==> src/rtl/hazard_sched_pkg.sv <==
// Shared constants and types for the pipeline hazard scheduler.
// Holds operand-use sentinels, forwarding select encodings and multiply/divide latencies.
package hazard_sched_pkg;

    localparam logic [1:0] TUSE_NONE = 2'd3;

    localparam int MULT_CYCLES_DEF = 5;
    localparam int DIV_CYCLES_DEF  = 10;
    localparam int CNT_W_DEF       = 4;

    typedef enum logic [1:0] {
        FWD_RF = 2'd0,
        FWD_E  = 2'd1,
        FWD_M  = 2'd2
    } fwd_sel_e;

endpackage

==> src/rtl/hazard_sched_md_busy_cnt.sv <==
// Multiply/divide busy-time model: a down counter loaded when a mult/div leaves E.
// md_busy stays high for exactly the programmed latency after the start edge.
module md_busy_cnt
    import hazard_sched_pkg::*;
#(
    parameter int MULT_CYCLES = MULT_CYCLES_DEF,
    parameter int DIV_CYCLES  = DIV_CYCLES_DEF,
    parameter int CNT_W       = CNT_W_DEF
) (
    input  logic clk,
    input  logic reset,
    input  logic start,
    input  logic div,
    output logic md_busy
);

    logic [CNT_W-1:0] cnt;

    // A start while still busy simply reloads: the most recent operation wins.
    always_ff @(posedge clk) begin
        if (reset) begin
            cnt <= '0;
        end else if (start) begin
            cnt <= div ? CNT_W'(DIV_CYCLES) : CNT_W'(MULT_CYCLES);
        end else if (cnt != '0) begin
            cnt <= cnt - CNT_W'(1);
        end
    end

    assign md_busy = (cnt != '0);

endmodule

==> src/rtl/hazard_sched.sv <==
// Stall/flush scheduler and D-stage forwarding select for the 5-stage MIPS pipeline.
// Optional macro HAZARD_STALL_STAT_EN adds a free-running 32-bit stall cycle counter.
module hazard_sched
    import hazard_sched_pkg::*;
#(
    parameter int MULT_CYCLES = MULT_CYCLES_DEF,
    parameter int DIV_CYCLES  = DIV_CYCLES_DEF,
    parameter int CNT_W       = CNT_W_DEF
) (
    input  logic        clk,
    input  logic        reset,
    input  logic [4:0]  D_rs,
    input  logic [4:0]  D_rt,
    input  logic [1:0]  D_tuse_rs,
    input  logic [1:0]  D_tuse_rt,
    input  logic        D_is_md,
    input  logic [4:0]  E_wa,
    input  logic [1:0]  E_tnew,
    input  logic        E_md_start,
    input  logic        E_md_div,
    input  logic [4:0]  M_wa,
    input  logic [1:0]  M_tnew,
    output logic        pc_en,
    output logic        fd_en,
    output logic        de_flush,
    output logic        md_busy,
    output logic [1:0]  D_fwd_rs,
    output logic [1:0]  D_fwd_rt,
    output logic [31:0] stall_cnt
);

    logic     e_match_rs, e_match_rt, m_match_rs, m_match_rt;
    logic     stall_rs, stall_rt, stall_md, stall;
    fwd_sel_e fwd_rs, fwd_rt;

    md_busy_cnt #(
        .MULT_CYCLES (MULT_CYCLES),
        .DIV_CYCLES  (DIV_CYCLES),
        .CNT_W       (CNT_W)
    ) u_md_busy_cnt (
        .clk     (clk),
        .reset   (reset),
        .start   (E_md_start),
        .div     (E_md_div),
        .md_busy (md_busy)
    );

    // $zero is never a real producer, so it cannot match.
    assign e_match_rs = (D_rs != 5'd0) && (E_wa == D_rs);
    assign e_match_rt = (D_rt != 5'd0) && (E_wa == D_rt);
    assign m_match_rs = (D_rs != 5'd0) && (M_wa == D_rs);
    assign m_match_rt = (D_rt != 5'd0) && (M_wa == D_rt);

    assign stall_rs = (e_match_rs && (E_tnew > D_tuse_rs)) ||
                      (m_match_rs && (M_tnew > D_tuse_rs));
    assign stall_rt = (e_match_rt && (E_tnew > D_tuse_rt)) ||
                      (m_match_rt && (M_tnew > D_tuse_rt));
    assign stall_md = D_is_md && (md_busy || E_md_start);
    assign stall    = stall_rs | stall_rt | stall_md;

    assign pc_en    = ~stall;
    assign fd_en    = ~stall;
    assign de_flush = stall;

    // The younger producer (E) wins when both stages write the same register.
    always_comb begin
        fwd_rs = FWD_RF;
        fwd_rt = FWD_RF;
        if (e_match_rs && (E_tnew == 2'd0)) begin
            fwd_rs = FWD_E;
        end else if (m_match_rs && (M_tnew == 2'd0)) begin
            fwd_rs = FWD_M;
        end
        if (e_match_rt && (E_tnew == 2'd0)) begin
            fwd_rt = FWD_E;
        end else if (m_match_rt && (M_tnew == 2'd0)) begin
            fwd_rt = FWD_M;
        end
    end

    assign D_fwd_rs = fwd_rs;
    assign D_fwd_rt = fwd_rt;

`ifdef HAZARD_STALL_STAT_EN
    logic [31:0] stall_cnt_q;

    always_ff @(posedge clk) begin
        if (reset) begin
            stall_cnt_q <= '0;
        end else if (stall) begin
            stall_cnt_q <= stall_cnt_q + 32'd1;
        end
    end

    assign stall_cnt = stall_cnt_q;
`else
    assign stall_cnt = '0;
`endif

endmodule

==> config.mk <==
export PLATFORM = asap7
export DESIGN_NAME = hazard_sched
export DESIGN_NICKNAME = d
export VERILOG_FILES = /design/src/rtl/hazard_sched_pkg.sv /design/src/rtl/hazard_sched_md_busy_cnt.sv /design/src/rtl/hazard_sched.sv
export SDC_FILE = /design/constraint.sdc
export NUM_CORES = 1
export LEC_CHECK = 0
export ABC_AREA = 1
export BUFFER_PORTS_ARGS = -buffer_cell BUFx2_ASAP7_75t_R
export CAP_MARGIN = 20
export CELL_PAD_IN_SITES_DETAIL_PLACEMENT = 0
export CELL_PAD_IN_SITES_GLOBAL_PLACEMENT = 1
export CORE_ASPECT_RATIO = 1.4
export CORE_MARGIN = 0.5
export CORE_UTILIZATION = 36
export CORNER = BC
export DETAILED_ROUTE_END_ITERATION = 8
export PLACE_DENSITY = 0.95
export SLEW_MARGIN = 30
export SYNTH_ARGS = -nofsm -noshare
export SYNTH_HDL_FRONTEND = slang
export SYNTH_HIERARCHICAL = 1
export SYNTH_MINIMUM_KEEP_SIZE = 0
export SYNTH_SLANG_ARGS = --single-unit
==> constraint.sdc <==
# times in ps, capacitances in fF
create_clock -name clk -period 340 [get_ports clk]
set_clock_uncertainty 5 [all_clocks]
set_input_delay 17 -clock clk [delete_from_list [all_inputs] [get_ports clk]]
set_output_delay 17 -clock clk [all_outputs]
set_load 2 [all_outputs]
==> results of run 1 <==
[cell type report]
cell class                      instances  area, µm²
Clock buffer                            3     0.2187
Fill cell                             273      24.13
Inverter                               16     0.7727
Multi-Input combinational cell         98      12.45
Sequential cell                         4      1.166
Tap cell                               58      1.691
Tie cell                               32      1.400
Timing Repair Buffer                   41      2.989
[layer usage]
layer	vias up	GRT usage [%]	part of all wire [%]
M1	470	-	-
M2	513	10.66	33
M3	76	11.50	49
M4	40	1.711	8.0
M5	0	3.598	10
M6	0	0	0
M7	-	0	0
[synth_stat cells (2+ instances only)]
cell / n
AOI21x1: 4
NOR2x1: 20
MAJx2: 4
OAI21x1: 5
NAND2x1: 17
INVx1: 13
XNOR2x2: 10
XOR2x1: 6
OA21x2: 2
XOR2x2: 6
DFFHQNx1: 4
NAND3x1: 4
XNOR2x1: 4
BUFx2: 33
NOR3x1: 2
NOR2x2: 6
INVx2: 2
NAND2x2: 4
[tightest hold or removal path: cells and delay by family]
kind            cells  cell delay, ps
buf+inv             2              23
compound gates      1               6
[power groups by stage]
stage               combinational, mW  sequential (mW)  clock [mW]
floorplan                      0.0686           0.0224           0
global placement               0.0800           0.0224           0
detailed placement             0.0807           0.0225           0
CTS                            0.0810           0.0222      0.0193
global route                   0.0843           0.0222      0.0204
finish                         0.0805           0.0221      0.0188
[cells by family (layout without fill, tap and decap cells)]
logic type                 Yosys count  in the layout  synth area share (%)
other                                1             32                0.2575
AOI/OAI and AO/OA                   11             11                 7.382
DFF                                  4              4                 6.867
adders and majority gates            4              4                 3.090
xor gates and xnor gates            26             26                 25.41
and+or+nand+nor                     57             57                 37.42
buffers and inverters               50             60                 19.57
[metrics by stage]
| step | hold WS [ps] | cell area [µm²] | util, % | setup WS (ps) |
|---|---|---|---|---|
| after floorplan | 6.734 | 18.34 | - | 162.6 |
| after global placement | 20.08 | 20.40 | 45.51 | 162.7 |
| after detailed placement | 20.51 | 20.40 | 45.51 | 159.8 |
| after CTS | 4.495 | 20.69 | 46.16 | 131.8 |
| after global routing | 3.390 | 20.69 | 46.16 | 125.8 |
| final | 4.842 | 20.69 | 46.16 | 133.0 |
[worst max path at each step]
| stage | to | slack [ps] |
|---|---|---|
| 2_1_floorplan | pc_en | 163 |
| 3_3_place_gp | de_flush | 163 |
| 3_5_place_dp | de_flush | 160 |
| 4_1_cts | de_flush | 132 |
| 5_1_grt | de_flush | 126 |
| 6_report | de_flush | 133 |
[timing repair]
item | in CTS | in global routing
hold buffers | 1 | 0
endpoints found under the hold margin | 1 | 0
setup buffers | 0 | 0
==> summary.txt, run 1 <==
Pwr
  – Tot Pwr: 0.1215 mW
  – Seq pwr share: 18.2%
  – Cell internal pwr: 0.06828 mW
  – Combinational Power Share: 66.3%
  – Switching pwr: 0.05319 mW
  – Maximum vdd drop: 0.002773 V
  – Clock share of power: 15.5%
  – Sw frac: 43.78%
  – Power density cells: 5872 mW/mm²
  – Pleak: 12.45 nW

Clocking
  – Sink Count: 4
  – H-tree Lvls: 1
  – Post-CTS sizing: 0
  – Root Buffer: BUFx2
  – CTS tree: built
  – Clk pin slew, worst setup/hold paths: 7 ps
  – Num CTS Buffers: 3
  – Max Buffers Root-to-Sink: 2
  – Worst skew pair latency: 25 ps

Synth
  – Synth warnings: 33
  – Synthesized area per cell: 0.1110 µm²
  – Synth area leader: BUFx2
  – Seq/Total Area, Yosys: 6.867%
  – FF+latch count, synth: 4
  – Post-synth top area share: 14.16%
  – Ys flop type: DFFHQNx1
  – Async SR Flop Fraction: 0%
  – Post-Synthesis Cells: 153
  – Top cells by area, synth: BUFx2, NOR2x1, XNOR2x2, NAND2x1, DFFHQNx1
  – Post-Syn Area: 16.99 µm²
  – Post-synth cell types: 25

Place
  – Post-placement cell count: 248
  – Number of buffers added on ports: 40
  – Dpl hpwl: 257.4 µm
  – Routability Congestion: 0.5118

Route
  – Drt initial violations: 6
  – Antenna-violating nets left: 0
  – WL/cell: 1.036 µm
  – M4 wire len: 21 µm
  – WL M3: 127 µm
  – # DRC: 0
  – Via Count: 1099
  – Post-Route WL: 261 µm
  – First-pass DRT Iterations: 2
  – Vias per Instance: 4.361
  – DRT M2 WL: 85 µm

Setup path
  – Worst Path Buf+Inv: 2
  – R2r endpoint: u_md_busy_cnt/cnt[1]$_SDFFE_PP0P_
  – Crit path launch: u_md_busy_cnt/cnt[0]$_SDFFE_PP0P_
  – Setup CP Type: flop to primary output
  – Critical Path RT: 318 ps
  – Stages on the worst setup path: 9
  – Crit. End Element: primary output
  – CP dominant cell by count: NAND2x2
  – Reg2reg path depth: 5
  – Flop2flop setup slack: 216 ps
  – Largest stage delay, worst path: 46 ps
  – CP arrival: 185 ps
  – CP max stage cell: DFFHQNx1
  – CP Cell Sequence: NAND2x2 > NOR2x2 > NAND2x2 > OA21x2 > INVx1 > OAI21x1 > NOR2x1 > NAND2x2 > BUFx2
  – CP startpoint kind: flop
  – RR Startpoint: u_md_busy_cnt/cnt[0]$_SDFFE_PP0P_
  – Crit-path max FO: 4
  – Top delay family on crit path: simple AND/OR/NAND/NOR gates

Layout
  – Commonest non-fill, non-tap cell in the layout: BUFx2
  – # diodes: 0
  – Post-Layout Cell Count: 252
  – Max reg flops: 4
  – Biggest regs: u_md_busy_cnt/cnt x4
  – Share of layout cells above drive strength 1: 42.78%
  – Commonest cells after routing, fill and taps aside: BUFx2, TIELOx1, NOR2x1
  – Fin nets: 229
  – Top reg by flops: u_md_busy_cnt/cnt
  – Area Overhead vs Synth: 21.80%

Timing
  – RSZ-0062 raised after global routing: no
  – Setup TNS Final: 0 ps
  – Pin slew with the least headroom to its limit: 33.96 ps
  – Max Fclk: 4831 MHz
  – Fin. max-slew vios: 0
  – Final setup fails: 0
  – Hold Vio Cnt, Final: 0
  – Final period util: 60.88%
  – Min Tclk post-route: 207.0 ps
  – Slew HR: 89.39%

Floorplan
  – Row cnt: 29
  – Die H: 9.127 µm
  – Full die area: 62.11 µm²
  – Ports: 73
  – Placeable Area: 44.82 µm²
  – Die width: 6.805 µm
  – Initial core utilization: 37.90%

Run
  – MaxCap Viol Count: 0

GRT
  – Largest net degree at the start of global routing: 8
  – First-pass GRT wire length: 450 µm
  – Overflow after GRT: 0
  – Vias in the first global route: 1267
  – GR Util All Layers: 5.665%

Hold path
  – Hold Path End: u_md_busy_cnt/cnt[3]$_SDFFE_PP0P_
  – Worst hold path startpoint: reset
  – Hold path depth: 3
  – Hold crit path type: input pin to flop

Run status
  – Status: finished clean
Power figures use the tool's default switching activity.
==> run 2, diff against run 1 <==
- CORE_UTILIZATION: 36 -> 30
- PLACE_DENSITY: 0.95 -> 0.89
- clock period: 340 -> 185 ps (I/O delays scaled with it)
==> run 2 against run 1 <==
Net effect:
- via count is 2.5% higher
- global-route usage down 0.70 points
- die area grew 17%
- count of clock-buffer cells in the layout did not move
- clock power up 81%
- first-iteration DRC count decreased by 83%
- sequential cell count unchanged
==> summary.txt, run 2 (synthesis gave the netlist of run 1 again) <==
Pwr
  – Tot Pwr: 0.2314 mW
  – Combinational Power Share: 67.9%
  – Pleak: 12.90 nW
  – Clock share of power: 14.7%
  – Switching pwr: 0.09867 mW
  – Power density cells: 10840 mW/mm²
  – Seq pwr share: 17.4%
  – Sw frac: 42.64%
  – Cell internal pwr: 0.1327 mW
  – Maximum vdd drop: 0.001593 V

Clocking
  – Worst skew pair latency: 25 ps
  – Clk pin slew, worst setup/hold paths: 7 ps
  – Sink Count: 4
  – H-tree Lvls: 1
  – Max Buffers Root-to-Sink: 2
  – Num CTS Buffers: 3
  – Root Buffer: BUFx2
  – CTS tree: built

Floorplan
  – Ports: 73
  – Placeable Area: 54.59 µm²
  – Initial core utilization: 31.12%
  – Die width: 7.359 µm
  – Full die area: 72.88 µm²
  – Row cnt: 32
  – Die H: 9.903 µm

Timing
  – Max Fclk: 5434 MHz
  – Hold Vio Cnt, Final: 0
  – RSZ-0062 raised after global routing: yes
  – Fin. max-slew vios: 0
  – Final period util: 99.48%
  – Final setup margin: 0.9572 ps
  – Min Tclk post-route: 184.0 ps
  – Final setup fails: 0
  – Slew HR: 89.81%
  – Pin slew with the least headroom to its limit: 32.60 ps

Run
  – MaxCap Viol Count: 0

Layout
  – Fin nets: 234
  – Finished Cell Area: 21.35 µm²
  – Share of layout cells above drive strength 1: 44.72%
  – Top reg by flops: u_md_busy_cnt/cnt
  – Area Overhead vs Synth: 25.66%
  – Commonest non-fill, non-tap cell in the layout: BUFx2
  – Commonest cells after routing, fill and taps aside: BUFx2, TIELOx1, NOR2x1
  – Biggest regs: u_md_busy_cnt/cnt x4
  – Max reg flops: 4
  – # diodes: 0

Route
  – Antenna-violating nets left: 0
  – Drt initial violations: 1
  – Post-Route WL: 269 µm
  – First-pass DRT Iterations: 2
  – WL/cell: 1.023 µm
  – Vias per Instance: 4.281
  – # DRC: 0
  – Via Count: 1126

Setup path
  – Crit-path max FO: 2
  – Setup CP Type: flop to primary output
  – Critical Path RT: 171 ps
  – CP arrival: 170 ps
  – Crit. End Element: primary output
  – CP startpoint kind: flop

Run status
  – Status: finished clean

GRT
  – First-pass GRT wire length: 459 µm
  – Vias in the first global route: 1257
  – Overflow after GRT: 0
  – Largest net degree at the start of global routing: 8
  – GR Util All Layers: 4.965%

Place
  – Post-Place Cell Area: 20.57 µm²
  – Setup WS pre-CTS: 11.59 ps
  – Number of buffers added on ports: 40
  – Dpl hpwl: 259.5 µm
  – Routability Congestion: 0.5175

Hold path
  – Hold crit path type: input pin to flop
-- run 2: power by group through the flow --
stage                     sequential [mW]  combinational (mW)  clock [mW]
after global routing               0.0404               0.165      0.0358
after floorplan                    0.0411               0.126           0
final                              0.0403               0.157      0.0340
after global placement             0.0412               0.147           0
after detailed placement           0.0413               0.148           0
after CTS                          0.0403               0.157      0.0341
-- run 2: cell type report --
cell class                      instances  area [µm²]
Tap cell                               64       1.866
Sequential cell                         4       1.166
Multi-Input combinational cell         98       12.45
Fill cell                             318       33.24
Clock buffer                            3      0.2187
Inverter                               16      0.7873
Timing Repair Buffer                   46       3.455
Tie cell                               32       1.400
-- run 2: repair_timing --
item,in CTS,in global routing
resized for setup,2,2
endpoints found under the setup margin,3,3
cloned,0,0
hold endpoints to repair,1,0
setup buffers,4,0
pin swaps,2,1
hold buffers,2,0
-- run 2: worst paths after layout --
| path | depth (start not counted) | startpoint | slack, ps | to |
|---|---|---|---|---|
| worst min-delay path | 3 | E_md_div | 1 | u_md_busy_cnt/cnt[3]$_SDFFE_PP0P_ |
| worst min register to register | 3 | u_md_busy_cnt/cnt[3]$_SDFFE_PP0P_ | 48 | u_md_busy_cnt/cnt[3]$_SDFFE_PP0P_ |
| worst max register to register | 6 | u_md_busy_cnt/cnt[1]$_SDFFE_PP0P_ | 57 | u_md_busy_cnt/cnt[1]$_SDFFE_PP0P_ |
| worst max-delay path | 9 | u_md_busy_cnt/cnt[1]$_SDFFE_PP0P_ | 1 | de_flush |
-- run 2: per-layer routing --
metal	track usage, %	wire (µm)	up-vias
M5	2.198	18	0
M1	-	-	475
M2	9.437	91	534
M4	1.568	23	32
M7	0	0	-
M6	0	0	0
M3	10.75	135	85
-- run 2: per-stage QoR --
stage / setup TNS [ps] / utilization [%] / hold slack (ps) / std cells
floorplan: 0 / - / -1.016 / 184
global placement: 0 / 37.69 / 12.06 / 254
detailed placement: 0 / 37.69 / 12.12 / 254
CTS: 0 / 39.05 / 1.239 / 263
global route: -13.64 / 39.10 / 1.856 / 263
finish: 0 / 39.10 / 1.027 / 263
-- run 2: worst max-delay path: stages (launching register included) --
cell      delay, ps
DFFHQNx1         42
NAND2x2          16
NOR2x2           10
NAND2x2          10
OA21x2           21
INVx2             6
OAI21x1           6
NOR2x1           12
NAND2x2           8
BUFx3            13
==> run 3, diff against run 2 <==
- CORE_ASPECT_RATIO: 1.4 -> 1.5
- RECOVER_POWER: default -> 50
==> run 3 against run 2 <==
Net effect:
- die area increased by 0.12%
- maximum frequency about the same
- cell count is 0.76% higher
- utilization grew 0.26 points
- largest cell class unchanged
- largest power group unchanged
==> summary.txt, run 3 (synthesis gave the netlist of run 1 again) <==
GRT
  – Largest net degree at the start of global routing: 8
  – GR Util All Layers: 4.946%
  – Overflow after GRT: 0
  – First-pass GRT wire length: 458 µm
  – Vias in the first global route: 1222

Layout
  – Fin nets: 234
  – Commonest cells after routing, fill and taps aside: BUFx2, TIELOx1, NOR2x1
  – Final Core Density: 39.37%
  – Commonest non-fill, non-tap cell in the layout: BUFx2
  – Post-Layout Cell Count: 265
  – FILL cells: 304
  – Top reg by flops: u_md_busy_cnt/cnt
  – Share of layout cells above drive strength 1: 44.72%
  – # diodes: 0
  – Biggest regs: u_md_busy_cnt/cnt x4
  – Area Overhead vs Synth: 26.01%
  – Max reg flops: 4

Timing
  – Min Tclk post-route: 184.0 ps
  – Hold Slack: 1.622 ps
  – Slew HR: 89.76%
  – Fin. max-slew vios: 0
  – Pin slew with the least headroom to its limit: 32.77 ps
  – Final setup fails: 0
  – Final period util: 99.46%
  – Hold Vio Cnt, Final: 0
  – Max Fclk: 5435 MHz
  – RSZ-0062 raised after global routing: yes

Pwr
  – Power density cells: 10800 mW/mm²
  – Tot Pwr: 0.2311 mW
  – Sw frac: 42.71%
  – Cell internal pwr: 0.1324 mW
  – Combinational Power Share: 67.9%
  – Clock share of power: 14.7%
  – Seq pwr share: 17.4%
  – Maximum vdd drop: 0.001473 V
  – Pleak: 12.91 nW
  – Switching pwr: 0.09869 mW

Clocking
  – Num CTS Buffers: 3
  – H-tree Lvls: 1
  – Sink Count: 4
  – Max Buffers Root-to-Sink: 2
  – Root Buffer: BUFx2
  – CTS tree: built
  – Worst skew pair latency: 25 ps
  – Clk pin slew, worst setup/hold paths: 7 ps

Floorplan
  – Row cnt: 33
  – Ports: 73
  – Full die area: 72.97 µm²
  – Initial core utilization: 31.24%
  – Die H: 10.22 µm
  – Die width: 7.143 µm
  – Placeable Area: 54.37 µm²

Setup path
  – CP arrival: 170 ps
  – Crit. End Element: primary output
  – Flop2flop setup slack: 57 ps
  – Largest stage delay, worst path: 42 ps
  – Top delay family on crit path: simple AND/OR/NAND/NOR gates
  – CP max stage cell: DFFHQNx1
  – Worst Path Buf+Inv: 2
  – CP startpoint kind: flop
  – Crit-path max FO: 2
  – Setup CP Type: flop to primary output
  – CP Cell Sequence: NAND2x2 > NOR2x2 > NAND2x2 > OA21x2 > INVx2 > OAI21x1 > NOR2x1 > NAND2x2 > BUFx3
  – CP dominant cell by count: NAND2x2
  – Critical Path RT: 171 ps

Route
  – # DRC: 0
  – First-pass DRT Iterations: 1
  – Drt initial violations: 0
  – Antenna-violating nets left: 0
  – Vias per Instance: 4.306
  – WL/cell: 1.008 µm
  – Post-Route WL: 267 µm
  – Via Count: 1141

Run status
  – Status: finished clean

Run
  – MaxCap Viol Count: 0

Place
  – Dpl hpwl: 260.7 µm
  – Post-placement cell count: 257
  – Number of buffers added on ports: 40
  – Routability Congestion: 0.5154

Hold path
  – Hold crit path type: input pin to flop
[run 3: cell counts in the layout (fill, tap and decap cells not counted)]
No cell type changed its count.
[run 3: cell type report]
cell class                 count  area (µm²)  share of cell area, %
tap                           66       1.925                  8.992
clock buffer                   3      0.2187                  1.022
tie                           32       1.400                  6.540
multi-input combinational     98       12.45                  58.17
sequential                     4       1.166                  5.450
inverter                      16      0.7873                  3.678
timing repair buffer          46       3.455                  16.14
[run 3: what timing repair did]
action / in CTS / in global routing
hold buffers: 2 / 0
setup buffers: 3 / 0
gates resized for setup: 4 / 0
hold endpoints to repair: 1 / 0
setup endpoints to repair: 3 / 3
pin swaps: 3 / 3
[run 3: stage by stage]
| stage | cell area, µm² | setup TNS, ps | setup WS [ps] |
|---|---|---|---|
| after floorplan | 18.34 | 0 | 15.32 |
| after global placement | 20.72 | 0 | 21.45 |
| after detailed placement | 20.72 | 0 | 19.67 |
| after CTS | 21.40 | -0.9547 | -0.9547 |
| after global routing | 21.40 | -14.79 | -6.942 |
| final | 21.40 | 0 | 1.002 |
[run 3: final timing paths]
kind,end,cells past startpoint,start
min,u_md_busy_cnt/cnt[3]$_SDFFE_PP0P_,3,E_md_div
max reg2reg,u_md_busy_cnt/cnt[1]$_SDFFE_PP0P_,6,u_md_busy_cnt/cnt[1]$_SDFFE_PP0P_
max,de_flush,9,u_md_busy_cnt/cnt[1]$_SDFFE_PP0P_
min reg2reg,u_md_busy_cnt/cnt[3]$_SDFFE_PP0P_,3,u_md_busy_cnt/cnt[3]$_SDFFE_PP0P_
[run 3: worst reg2reg max path, stage by stage (launching register included)]
cell and delay [ps]:
DFFHQNx1 42, NAND2x2 17, NOR2x2 11, NAND2x2 8
BUFx3 17, NOR2x2 10, NOR2x1 9
[run 3: power groups by stage]
stage	Combinational, mW	Sequential (mW)	Clock [mW]
floorplan	0.126	0.0411	0
global route	0.164	0.0404	0.0366
detailed placement	0.150	0.0413	0
finish	0.157	0.0403	0.0339
global placement	0.149	0.0412	0
CTS	0.158	0.0403	0.0347
[run 3: routing by layer]
layer | routed length, µm | vias up | global-route usage, %
M1 | - | 478 | -
M2 | 93 | 547 | 9.309
M3 | 137 | 84 | 11.32
M4 | 20 | 32 | 1.518
M5 | 16 | 0 | 1.651
M6 | 0 | 0 | 0
M7 | 0 | - | 0
